`src/rtl/servo_pkg.sv`:
```
// Shared types and default constants for the servo PWM generator.
package servo_pkg;

  localparam int unsigned WIDTH_W = 20;

  typedef logic [WIDTH_W-1:0] width_t;

  typedef enum logic [1:0] {
    IDLE = 2'd0,
    HIGH = 2'd1,
    LOW  = 2'd2
  } state_t;

  // Defaults assume a 50 MHz clock: 20 ms frame, 1.0 / 1.5 / 2.0 ms pulses.
  localparam int unsigned DEF_PERIOD_CYC = 1000000;
  localparam int unsigned DEF_MIN_CYC    = 50000;
  localparam int unsigned DEF_MAX_CYC    = 100000;
  localparam int unsigned DEF_CENTER_CYC = 75000;
  localparam int unsigned DEF_SLEW_STEP  = 500;

  // Saturate a commanded width into the legal [lo, hi] window.
  function automatic width_t clamp_width(input width_t w, input width_t lo, input width_t hi);
    if (w < lo) return lo;
    if (w > hi) return hi;
    return w;
  endfunction

endpackage

```
`src/rtl/servo_slew_limiter.sv`:
```
// Clamps the commanded pulse width into [MIN_CYC, MAX_CYC] and holds the width
// applied to the current frame. Defining SERVO_SLEW_EN adds a per-frame step
// limit of SLEW_STEP cycles; without it the clamped target is applied directly.
module servo_slew_limiter
  import servo_pkg::*;
#(
  parameter int unsigned MIN_CYC    = DEF_MIN_CYC,
  parameter int unsigned MAX_CYC    = DEF_MAX_CYC,
  parameter int unsigned CENTER_CYC = DEF_CENTER_CYC,
  parameter int unsigned SLEW_STEP  = DEF_SLEW_STEP
) (
  input  logic               clk,
  input  logic               rst_n,
  input  logic               latch_en,
  input  logic [WIDTH_W-1:0] width_cmd,
  output logic [WIDTH_W-1:0] width_act,
  output logic               clamped
);

  localparam width_t MIN_W    = width_t'(MIN_CYC);
  localparam width_t MAX_W    = width_t'(MAX_CYC);
  localparam width_t CENTER_W = width_t'(CENTER_CYC);

  if (MIN_CYC > CENTER_CYC || CENTER_CYC > MAX_CYC || SLEW_STEP == 0) begin : g_bad_cfg
    $error("servo_slew_limiter: need MIN_CYC <= CENTER_CYC <= MAX_CYC and SLEW_STEP > 0");
  end

  width_t target;
  width_t width_next;
  logic   out_of_range;

  assign out_of_range = (width_cmd < MIN_W) || (width_cmd > MAX_W);
  assign target       = clamp_width(width_cmd, MIN_W, MAX_W);

`ifdef SERVO_SLEW_EN
  localparam width_t STEP_W = width_t'(SLEW_STEP);

  // Move toward the target by at most one step; land exactly when close enough.
  // Both endpoints are inside the legal window, so the result is too.
  always_comb begin
    width_next = target;
    if (target > width_act && (target - width_act) > STEP_W) begin
      width_next = width_act + STEP_W;
    end else if (target < width_act && (width_act - target) > STEP_W) begin
      width_next = width_act - STEP_W;
    end
  end
`else
  assign width_next = target;
`endif

  // Capture the new width and the clamp flag only at a frame boundary.
  always_ff @(posedge clk or negedge rst_n) begin
    if (!rst_n) begin
      width_act <= CENTER_W;
      clamped   <= 1'b0;
    end else if (latch_en) begin
      // NOTE: non-blocking assignments in clocked blocks so every register
      // samples pre-edge values regardless of statement order.
      width_act <= width_next;
      clamped   <= out_of_range;
    end
  end

endmodule

```
`src/rtl/servo_pwm_gen.sv`:
```
// Servo PWM frame generator: one PERIOD_CYC-cycle frame per period, pulse high
// for width_act_o cycles at the start of each frame, width latched only at
// frame boundaries. Optional slew limiting is enabled by defining SERVO_SLEW_EN.
module servo_pwm_gen
  import servo_pkg::*;
#(
  parameter int unsigned PERIOD_CYC = DEF_PERIOD_CYC,
  parameter int unsigned MIN_CYC    = DEF_MIN_CYC,
  parameter int unsigned MAX_CYC    = DEF_MAX_CYC,
  parameter int unsigned CENTER_CYC = DEF_CENTER_CYC,
  parameter int unsigned SLEW_STEP  = DEF_SLEW_STEP
) (
  input  logic               clk_clk,
  input  logic               reset_reset_n,
  input  logic [WIDTH_W-1:0] width_i,
  input  logic               enable_i,
  output logic               pwm_o,
  output logic               frame_o,
  output logic [WIDTH_W-1:0] width_act_o,
  output logic               clamped_o
);

  if (PERIOD_CYC > (1 << WIDTH_W) || PERIOD_CYC <= MAX_CYC) begin : g_bad_period
    $error("servo_pwm_gen: PERIOD_CYC must be <= 2**20 and > MAX_CYC");
  end

  localparam width_t PERIOD_LAST = width_t'(PERIOD_CYC - 1);
  localparam width_t ONE         = width_t'(1);

  state_t state_q, state_d;
  width_t cnt_q, cnt_d;
  logic   latch_en;
  logic   frame_d;

  servo_slew_limiter #(
    .MIN_CYC   (MIN_CYC),
    .MAX_CYC   (MAX_CYC),
    .CENTER_CYC(CENTER_CYC),
    .SLEW_STEP (SLEW_STEP)
  ) u_limiter (
    .clk      (clk_clk),
    .rst_n    (reset_reset_n),
    .latch_en (latch_en),
    .width_cmd(width_i),
    .width_act(width_act_o),
    .clamped  (clamped_o)
  );

  // Next-state, counter and frame-start decode for the IDLE/HIGH/LOW machine.
  always_comb begin
    // NOTE: every signal gets a default first so no path leaves it unassigned,
    // which would otherwise infer a latch.
    state_d  = state_q;
    cnt_d    = cnt_q;
    latch_en = 1'b0;
    frame_d  = 1'b0;
    unique case (state_q)
      IDLE: begin
        if (enable_i) begin
          cnt_d    = '0;
          latch_en = 1'b1;
          frame_d  = 1'b1;
          state_d  = HIGH;
        end
      end
      HIGH: begin
        cnt_d = cnt_q + ONE;
        if (cnt_q == width_act_o - ONE) state_d = LOW;
      end
      LOW: begin
        if (cnt_q == PERIOD_LAST) begin
          // Frame boundary: wrap and either chain the next frame or stop.
          cnt_d = '0;
          if (enable_i) begin
            latch_en = 1'b1;
            frame_d  = 1'b1;
            state_d  = HIGH;
          end else begin
            state_d = IDLE;
          end
        end else begin
          cnt_d = cnt_q + ONE;
        end
      end
      default: begin
        cnt_d   = '0;
        state_d = IDLE;
      end
    endcase
  end

  // State, counter and registered outputs; reset drops pwm_o at once.
  always_ff @(posedge clk_clk or negedge reset_reset_n) begin
    if (!reset_reset_n) begin
      state_q <= IDLE;
      cnt_q   <= '0;
      pwm_o   <= 1'b0;
      frame_o <= 1'b0;
    end else begin
      state_q <= state_d;
      cnt_q   <= cnt_d;
      pwm_o   <= (state_d == HIGH);
      frame_o <= frame_d;
    end
  end

endmodule

```
`config.mk`:
```
export PLATFORM = asap7
export DESIGN_NAME = servo_pwm_gen
export DESIGN_NICKNAME = d
export VERILOG_FILES = /design/src/rtl/servo_pkg.sv /design/src/rtl/servo_slew_limiter.sv /design/src/rtl/servo_pwm_gen.sv
export SDC_FILE = /design/constraint.sdc
export NUM_CORES = 1
export LEC_CHECK = 0
export BUFFER_PORTS_ARGS = -buffer_cell BUFx2_ASAP7_75t_R
export CAP_MARGIN = 10
export CORE_MARGIN = 1
export CORE_UTILIZATION = 45
export CORNER = WC
export DETAILED_ROUTE_END_ITERATION = 10
export GPL_TIMING_DRIVEN = 1
export PLACE_DENSITY = 0.69
export RECOVER_POWER = 25
export SLEW_MARGIN = 5
export SYNTH_ARGS = -nofsm -noshare
export SYNTH_HDL_FRONTEND = slang
export SYNTH_HIERARCHICAL = 1
export SYNTH_MINIMUM_KEEP_SIZE = 0
export SYNTH_SLANG_ARGS = --single-unit
```
`constraint.sdc`:
```
# times in ps, capacitances in fF
create_clock -name clk_clk -period 570 [get_ports clk_clk]
set_input_delay 28.5 -clock clk_clk [delete_from_list [all_inputs] [get_ports clk_clk]]
set_output_delay 28.5 -clock clk_clk [all_outputs]
set_load 2 [all_outputs]
```
==> out/results.ini, run 1 <==
[status]
status = completed

[timing]
finalCriticalPeriod_ps = 558
finClkSkew_ps = 7.63
fin_crit_sh_pct = 97.9
setup_viol = 0
timing_worst_slew_pin_value_ps = 213
hold_ws_ps = 3.88
finalSetupTns_ps = 0
report.final.slew_viol_count = 0
max_slew_margin_pct = 33.4
rsz0062_at_grt = false
max_freq_mhz = 1790
hold_viol = 0

[hold_path]
min_path_type = input pin to flop
min_from = width_i[2]

[global_routing]
grt_pass1_wl_um = 1460
grtUsageTotal_pct = 8.21
grt_pass1_vias = 3162
gr-total-overflow = 0
grt_max_degree = 22

[critical_path]
cp_common_cell = OR4x1
worstSetupStartpoint = u_limiter/width_act[1]
crit_path_end_kind = flop
critPathKind = flop to flop
startpoint_type = flop
worstPathCellList = INVx2, OR4x1, OR4x1, OR3x1, OA33x2, OA21x2, OR4x1, OAI22x1
path_buf_inv = 1
worst-endpoint-required_ps = 621
critPathMaxStageDelay_ps = 107
path_max_fanout = 6
r2r_slack_ps = 12
arrival_ps = 608
rr_startpoint = u_limiter/width_act[1]
crit_family = simple AND/OR/NAND/NOR gates
slowest_stage = DFFASRHQNx1

[clock_network]
cts_buffer_depth = 2
htree_levels = 2
cts_resized = 0
cts_buffers = 5
clk-insertion-delay-late_ps = 79
tritoncts = built
clkTransAtPathRegs_ps = 56
cts.sinks = 41
cts-root-buf = BUFx2

[finish]
syn2layout_area_growth_pct = 25.1
insertedDiodeCount = 0
fin_nets = 460
drive_gt1_share_pct = 39.0
final_util_pct = 57.6
fin_cells = 508
fillers = 512

[logic_synthesis]
synth_area_um2 = 41.6
syn_inst = 307
synth.largest_area_cell = DFFASRHQNx1
syn_area_per_cell_um2 = 0.136
ys_seq_area_share_pct = 37.4
yosys_warnings = 33
yosysTopAreaCellShare_pct = 37.4
synth.distinct_cells = 33
synth-seq-cells = 41
yosys-top-cells-area = DFFASRHQNx1, XOR2x2, XNOR2x2
yosys_most_used_dff = DFFASRHQNx1
ys_async_sr_fraction_pct = 100

[placed_design]
dp.cells = 483
dp_hpwl_um = 686
gp_congestion = 0.569
io_buffers = 42

[routing]
m3_length_um = 435
first_pass_iters = 3
antenna_left = 0
wl_per_cell_um = 1.75
dr.max_layer_used = M5
wirelength_um = 888
drc = 0
vias = 3316
m2_length_um = 338
viasPerCell = 6.53
wl_m4_um = 72
initialDrtViolationCount = 59

[floorplanning]
io_pins = 46
start_util_pct = 46.1
die_width_um = 11.6
die-area_um2 = 135
core-area_um2 = 90.3
rows = 35
die_h_um = 11.6

[pwr]
power_uw = 85.6
max-vdd-ir-drop_uv = 837
power.density_nw_per_um2 = 1650
p_leak_uw = 0.632

[job]
cap_violations = 0

==> stage by stage <==
step           area [µm²]  setup WS (ps)
2_1_floorplan        43.4          0.122
5_1_grt              52.0          0.415
4_1_cts              51.9           12.3
3_5_place_dp         50.2           20.2
6_report             52.0           12.1
3_3_place_gp         50.2           29.0
==> logic make-up after synthesis <==
| group | after synthesis | share of synthesized area [%] |
|---|---|---|
| buffers and inverters | 52 | 6.59 |
| and+or+nand+nor | 132 | 29.9 |
| other | 3 | 0.315 |
| AOI/OAI and AO/OA | 50 | 14.7 |
| xor gates and xnor gates | 29 | 11.2 |
| DFF | 41 | 37.4 |
==> repair_timing <==
| item | CTS | global route |
|---|---|---|
| hold buffers | 15 | 0 |
| setup buffers | 0 | 2 |
| hold endpoints to repair | 26 | 0 |
| endpoints found under the setup margin | 0 | 1 |
==> worst register-to-register path: stages (launching register included) <==
cell and delay (ps):
DFFASRHQNx1 107, INVx2 18, OR4x1 82, OR4x1 77, OR3x1 54, OA33x2 59, OA21x2 40, OR4x1 67
OAI22x1 26
==> placed cells by master (no fill, tap or decap), types with 4 or more instances in the layout <==
cell           n
AO21x1        11
OAI22x1        5
TIEHIx1       41
OR4x1         20
OAI21x1        8
XNOR2x2       13
XOR2x2        16
AND3x1        20
OR5x1          6
DFFASRHQNx1   41
OR2x2         10
OR3x1         22
NAND3x1        4
AO221x1        4
INVx1         37
AND4x1         7
BUFx2        101
OA21x2         8
AND2x2        14
NAND2x1       20
NOR2x1         8
==> flip-flops by register name, indices dropped and copies added (netlist names) <==
signal and flops:
u_limiter/clamped 1, frame_o 1, pwm_o 1, state_q 1, cnt_q 20, u_limiter/width_act 17
==> worst paths after layout <==
check,end,cells past startpoint
max reg2reg,state_q[1],8
min,u_limiter/width_act[2],4
max in group asynchronous,state_q[1],5
min in group asynchronous,u_limiter/width_act[7],4
min reg2reg,u_limiter/width_act[2],1
max,state_q[1],8
==> cell usage after synthesis (7+ instances only) <==
master / n
BUFx2: 11
OR4x1: 20
INVx1: 39
OR3x1: 22
OA21x2: 8
NOR2x1: 8
AND2x2: 14
AND3x1: 20
OAI21x1: 8
XNOR2x2: 13
OR2x2: 10
AND4x1: 7
DFFASRHQNx1: 41
XOR2x2: 16
NAND2x1: 20
AO21x1: 11
==> area by class of cell <==
type	instances	area [µm²]	area share [%]
clock buffers	8	0.583	1.12
multi-input cells	211	23.2	44.6
repair buffers	95	7.01	13.5
flip-flops and latches	41	15.5	29.9
well taps	70	2.04	3.92
tie cells	44	1.92	3.70
inverters	39	1.74	3.33
==> power breakdown <==
part / switching, µW / internal, µW / total (µW)
Clock: 20.7 / 11.0 / 31.7
Sequential: 0 / 42.4 / 42.5
Combinational: 6.91 / 4.02 / 11.5
Total: 27.6 / 57.4 / 85.6
==> layer usage <==
layer,vias up,GRT usage [%]
M2,1805,19.0
M1,1281,-
M3,196,16.5
M5,0,3.09
M6,0,0
M7,-,0
M4,34,1.54
Note: power is estimated with default switching activity, not from simulation.
==> inputs of run 2 (changes only) <==
--- a/config.mk
+++ b/config.mk
@@ -7,12 +7,14 @@
 export LEC_CHECK = 0
 export BUFFER_PORTS_ARGS = -buffer_cell BUFx2_ASAP7_75t_R
 export CAP_MARGIN = 10
+export CELL_PAD_IN_SITES_DETAIL_PLACEMENT = 1
+export CELL_PAD_IN_SITES_GLOBAL_PLACEMENT = 1
 export CORE_MARGIN = 1
-export CORE_UTILIZATION = 45
+export CORE_UTILIZATION = 42
 export CORNER = WC
 export DETAILED_ROUTE_END_ITERATION = 10
 export GPL_TIMING_DRIVEN = 1
-export PLACE_DENSITY = 0.69
+export PLACE_DENSITY_LB_ADDON = 0.1
 export RECOVER_POWER = 25
 export SLEW_MARGIN = 5
 export SYNTH_ARGS = -nofsm -noshare
==> out/results.ini, run 2 (same netlist as run 1, synthesis figures left out) <==
[critical_path]
critPathKind = flop to flop
rr_startpoint = u_limiter/width_act[2]
worst-endpoint-required_ps = 618
r2r_end = state_q[1]
cp-endpoint = state_q[1]
worstSetupStartpoint = u_limiter/width_act[2]
crit_path_end_kind = flop
path_max_fanout = 6
arrival_ps = 609
startpoint_type = flop
r2r_slack_ps = 9
worst-r2r-cell-count = 8

[timing]
fin_crit_sh_pct = 98.4
fin_ws_ps = 9.30
timing_worst_slew_pin_value_ps = 209
finClkSkew_ps = 8.21
max_slew_margin_pct = 34.7
hold_viol = 0
setup_viol = 0
max_freq_mhz = 1780
finalCriticalPeriod_ps = 561
report.final.slew_viol_count = 0

[pwr]
p_leak_uw = 0.640
max-vdd-ir-drop_uv = 716
power.density_nw_per_um2 = 1660
power_uw = 86.8

[finish]
largest_reg_flops = 20
fillers = 767
mostFrequentLayoutCell = BUFx2
insertedDiodeCount = 0
syn2layout_area_growth_pct = 26.0
multi_input_area_um2 = 23.2
register_area_um2 = 15.5
fin_nets = 465
final_cell_mix = BUFx2, DFFASRHQNx1, TIEHIx1
top_register = cnt_q
drive_gt1_share_pct = 39.6
final_util_pct = 54.6
reg.largest.list = cnt_q: 20 flops, u_limiter/width_act: 17 flops
fin_cells = 514

[placed_design]
io_buffers = 42
gp_congestion = 0.550
dp_hpwl_um = 751
pre_cts_slack_ps = 12.7
dp.cells = 487

[clock_network]
cts_buffer_depth = 2
tritoncts = built
cts.sinks = 41
cts_resized = 0
clkTransAtPathRegs_ps = 55
cts-root-buf = BUFx2
clk-insertion-delay-late_ps = 80
htree_levels = 2
cts_buffers = 5

[status]
status = completed

[routing]
wl_per_cell_um = 1.85
wirelength_um = 949
first_pass_iters = 3
initialDrtViolationCount = 69
vias = 3296
viasPerCell = 6.41
drc = 0
antenna_left = 0

[job]
cap_violations = 0

[floorplanning]
core-area_um2 = 96.1
start_util_pct = 43.3
die_width_um = 12.0
rows = 36
die-area_um2 = 143
io_pins = 46
die_h_um = 12.0

[global_routing]
gr-total-overflow = 0
grtUsageTotal_pct = 8.69
grt_pass1_wl_um = 1570
grt_pass1_vias = 3311
grt_max_degree = 22

[hold_path]
min_path_type = input pin to flop

run 2: worst max-delay path, stage by stage (launching register included):
cell	delay, ps
DFFASRHQNx1	103
INVx1	24
OR4x1	83
OR4x1	83
OR4x1	72
AO21x1	39
AO21x1	32
OR4x1	67
OAI22x1	24
run 2: how the worst min path moves through the flow:
stage | depth (start not counted) | startpoint | slack, ps | end
2_1_floorplan | 0 | reset_reset_n | -14 | u_limiter/width_act[10]
3_3_place_gp | 3 | width_i[3] | 72 | u_limiter/width_act[3]
3_5_place_dp | 3 | width_i[3] | 72 | u_limiter/width_act[3]
4_1_cts | 4 | width_i[2] | 0.8 | u_limiter/width_act[2]
5_1_grt | 4 | width_i[0] | 2 | u_limiter/width_act[0]
6_report | 4 | width_i[1] | 3 | u_limiter/width_act[1]
run 2: timing repair:
item,4_1_cts,5_1_grt
endpoints found under the hold margin,27,1
setup buffers,0,4
setup endpoints to repair,0,1
hold buffers,15,1
run 2: stage by stage:
step / instance area [µm²] / hold WS (ps) / TNS, ps
2_1_floorplan: 43.4 / -14.3 / 0
6_report: 52.4 / 2.93 / 0
3_5_place_dp: 50.4 / 71.6 / 0
3_3_place_gp: 50.4 / 72.1 / 0
4_1_cts: 52.1 / 0.796 / 0
5_1_grt: 52.4 / 1.90 / -0.746
run 2: per-layer routing:
layer	global-route usage (%)	routed length (µm)
M5	2.50	31
M4	2.07	68
M6	0	0
M2	19.9	370
M3	18.0	478
M7	0	0
run 2: area by class of cell:
cell class | count | area share [%]
flip-flops and latches | 41 | 29.6
clock buffers | 7 | 1.17
multi-input cells | 211 | 44.2
repair buffers | 100 | 14.0
tie cells | 44 | 3.67
inverters | 39 | 3.31
well taps | 72 | 4.00
run 2: report_power, final:
part	switching, µW	internal, µW	leakage (µW)	total [µW]
sequential	0	42.4	0.0906	42.5
clock	19.8	13.0	0.00896	32.7
combinational	6.95	4.09	0.540	11.6
==> inputs of run 3 (changes only) <==
--- a/config.mk
+++ b/config.mk
@@ -5,7 +5,7 @@
 export SDC_FILE = /design/constraint.sdc
 export NUM_CORES = 1
 export LEC_CHECK = 0
-export BUFFER_PORTS_ARGS = -buffer_cell BUFx2_ASAP7_75t_R
+export BUFFER_PORTS_ARGS = -buffer_cell BUFx3_ASAP7_75t_R
 export CAP_MARGIN = 10
 export CELL_PAD_IN_SITES_DETAIL_PLACEMENT = 1
 export CELL_PAD_IN_SITES_GLOBAL_PLACEMENT = 1
@@ -14,7 +14,7 @@
 export CORNER = WC
 export DETAILED_ROUTE_END_ITERATION = 10
 export GPL_TIMING_DRIVEN = 1
-export PLACE_DENSITY_LB_ADDON = 0.1
+export PLACE_DENSITY = 0.86
 export RECOVER_POWER = 25
 export SLEW_MARGIN = 5
 export SYNTH_ARGS = -nofsm -noshare
==> out/results.ini, run 3 (same netlist as run 1, synthesis figures left out) <==
[hold_path]
holdPathStages = 4
min_from = width_i[8]
hold_path_end = u_limiter/width_act[8]
min_path_type = input pin to flop

[clock_network]
cts.sinks = 41
cts-root-buf = BUFx2
tritoncts = built
htree_levels = 2
clk-insertion-delay-late_ps = 84
cts_buffer_depth = 2
clkTransAtPathRegs_ps = 63
cts_buffers = 5

[routing]
antenna_left = 0
initialDrtViolationCount = 41
viasPerCell = 6.57
m3_length_um = 588
drc = 0
m2_length_um = 373
first_pass_iters = 4
vias = 3480
wirelength_um = 1080
wl_per_cell_um = 2.04
wl_m4_um = 88

[global_routing]
grt_pass1_vias = 3415
grtUsageTotal_pct = 9.19
gr-total-overflow = 0
grt_max_degree = 25
grt_pass1_wl_um = 1640

[critical_path]
r2r_slack_ps = 1
worstSetupStartpoint = u_limiter/width_act[3]
crit_path_end_kind = flop
startpoint_type = flop
critPathKind = flop to flop
path_max_fanout = 5
arrival_ps = 621
r2r_end = state_q[1]
rr_startpoint = u_limiter/width_act[3]
worst-r2r-cell-count = 10
worst-endpoint-required_ps = 622

[placed_design]
dpl-instance-area_um2 = 51.0
gp_congestion = 0.569
dp_hpwl_um = 771
io_buffers = 42

[finish]
fin_nets = 480
stdcell_area_um2 = 54.2
syn2layout_area_growth_pct = 30.3
mostFrequentLayoutCell = BUFx2
drive_gt1_share_pct = 41.7
register_area_um2 = 15.5
insertedDiodeCount = 0
fillers = 736
final_cell_mix = BUFx2, BUFx3, DFFASRHQNx1, TIEHIx1, INVx1
reg.largest.list = cnt_q: 20 flops, u_limiter/width_act: 17 flops
top_register = cnt_q
largest_reg_flops = 20
multi_input_area_um2 = 23.2

[pwr]
switching_share_pct = 32.8
power.density_nw_per_um2 = 1690
p_leak_uw = 0.688
combinationalPowerShare_pct = 14.4
intPower_uw = 60.8
pwr-share-clk_pct = 39.1
power_uw = 91.4
switchingPower_uw = 30.0
power_frac_seq_pct = 46.5
max-vdd-ir-drop_uv = 778

[timing]
max_freq_mhz = 1760
report.final.slew_viol_count = 0
hold_viol = 0
max_slew_margin_pct = 34.2
setup_viol = 0
fin_crit_sh_pct = 99.8
timing_worst_slew_pin_value_ps = 211
finalCriticalPeriod_ps = 569
rsz0062_at_grt = true
finClkSkew_ps = 10.5

[floorplanning]
io_pins = 46
rows = 36
die_width_um = 12.0
die_h_um = 12.0
start_util_pct = 43.3
die-area_um2 = 143
core-area_um2 = 96.1

[job]
cap_violations = 0

[status]
status = completed

==> run 3: cell types whose count changed in the layout (fill, tap and decap cells not counted) <==
cell / change
BUFx2: -29
INVx4: +1
BUFx3: +44
BUFx5: -1
INVx3: +1
==> run 3: layout make-up <==
cell class | count | share of cell area (%)
multi-input combinational | 211 | 42.8
clock buffer | 6 | 0.995
tap | 72 | 3.87
tie | 44 | 3.55
clock inverter | 2 | 0.296
sequential | 41 | 28.7
inverter | 39 | 3.20
timing repair buffer | 115 | 16.6
==> run 3: how the worst max path moves through the flow <==
| stage | end | slack, ps | cells after the start |
|---|---|---|---|
| after detailed placement | state_q[1] | 11 | 9 |
| after global routing | state_q[1] | -10 | 10 |
| after CTS | state_q[1] | 2 | 9 |
| final | state_q[1] | 1 | 10 |
| after floorplan | state_q[1] | 0.1 | 8 |
| after global placement | state_q[1] | 26 | 9 |
==> run 3: through the flow <==
step	TNS (ps)	hold slack [ps]	util, %	setup WS, ps	instances
detailed placement	0	63.4	53.1	11.4	487
CTS	0	0.0860	55.4	1.66	517
floorplan	0	-14.3	-	0.122	348
global route	-10.3	5.68	56.5	-10.3	530
finish	0	9.58	56.5	1.01	530
global placement	0	61.5	53.1	25.6	487
==> run 3: timing repair <==
item	4_1_cts	5_1_grt
endpoints found under the hold margin	43	3
gates cloned	0	0
pin swaps	0	13
setup buffers	1	10
hold buffers	21	3
setup endpoints to repair	1	1
resized for setup	0	2
==> run 3: power by group through the flow <==
| stage | Combinational [µW] | Sequential (µW) | Clock [µW] |
|---|---|---|---|
| after global placement | 10.5 | 44.0 | 0 |
| after floorplan | 5.38 | 44.0 | 0 |
| after detailed placement | 10.7 | 44.0 | 0 |
| after global routing | 14.0 | 42.5 | 37.7 |
| after CTS | 12.7 | 42.5 | 35.9 |
| final | 13.2 | 42.5 | 35.7 |
==> run 3: critical path, stage by stage (launching register included) <==
cell,delay (ps)
DFFASRHQNx1,106
INVx1,25
OR4x1,78
BUFx3,43
BUFx3,29
XOR2x2,49
AOI21x1,15
OA21x2,38
OR4x1,58
OR4x1,69
OAI22x1,25
==> run 3: routing by layer <==
layer	vias to the layer above	share of wire, %	global-route usage [%]
M7	-	0	0
M6	0	0	0
M5	0	2.9	2.44
M4	32	8.1	2.16
M3	188	54	20.6
M2	1939	35	19.3
M1	1321	-	-
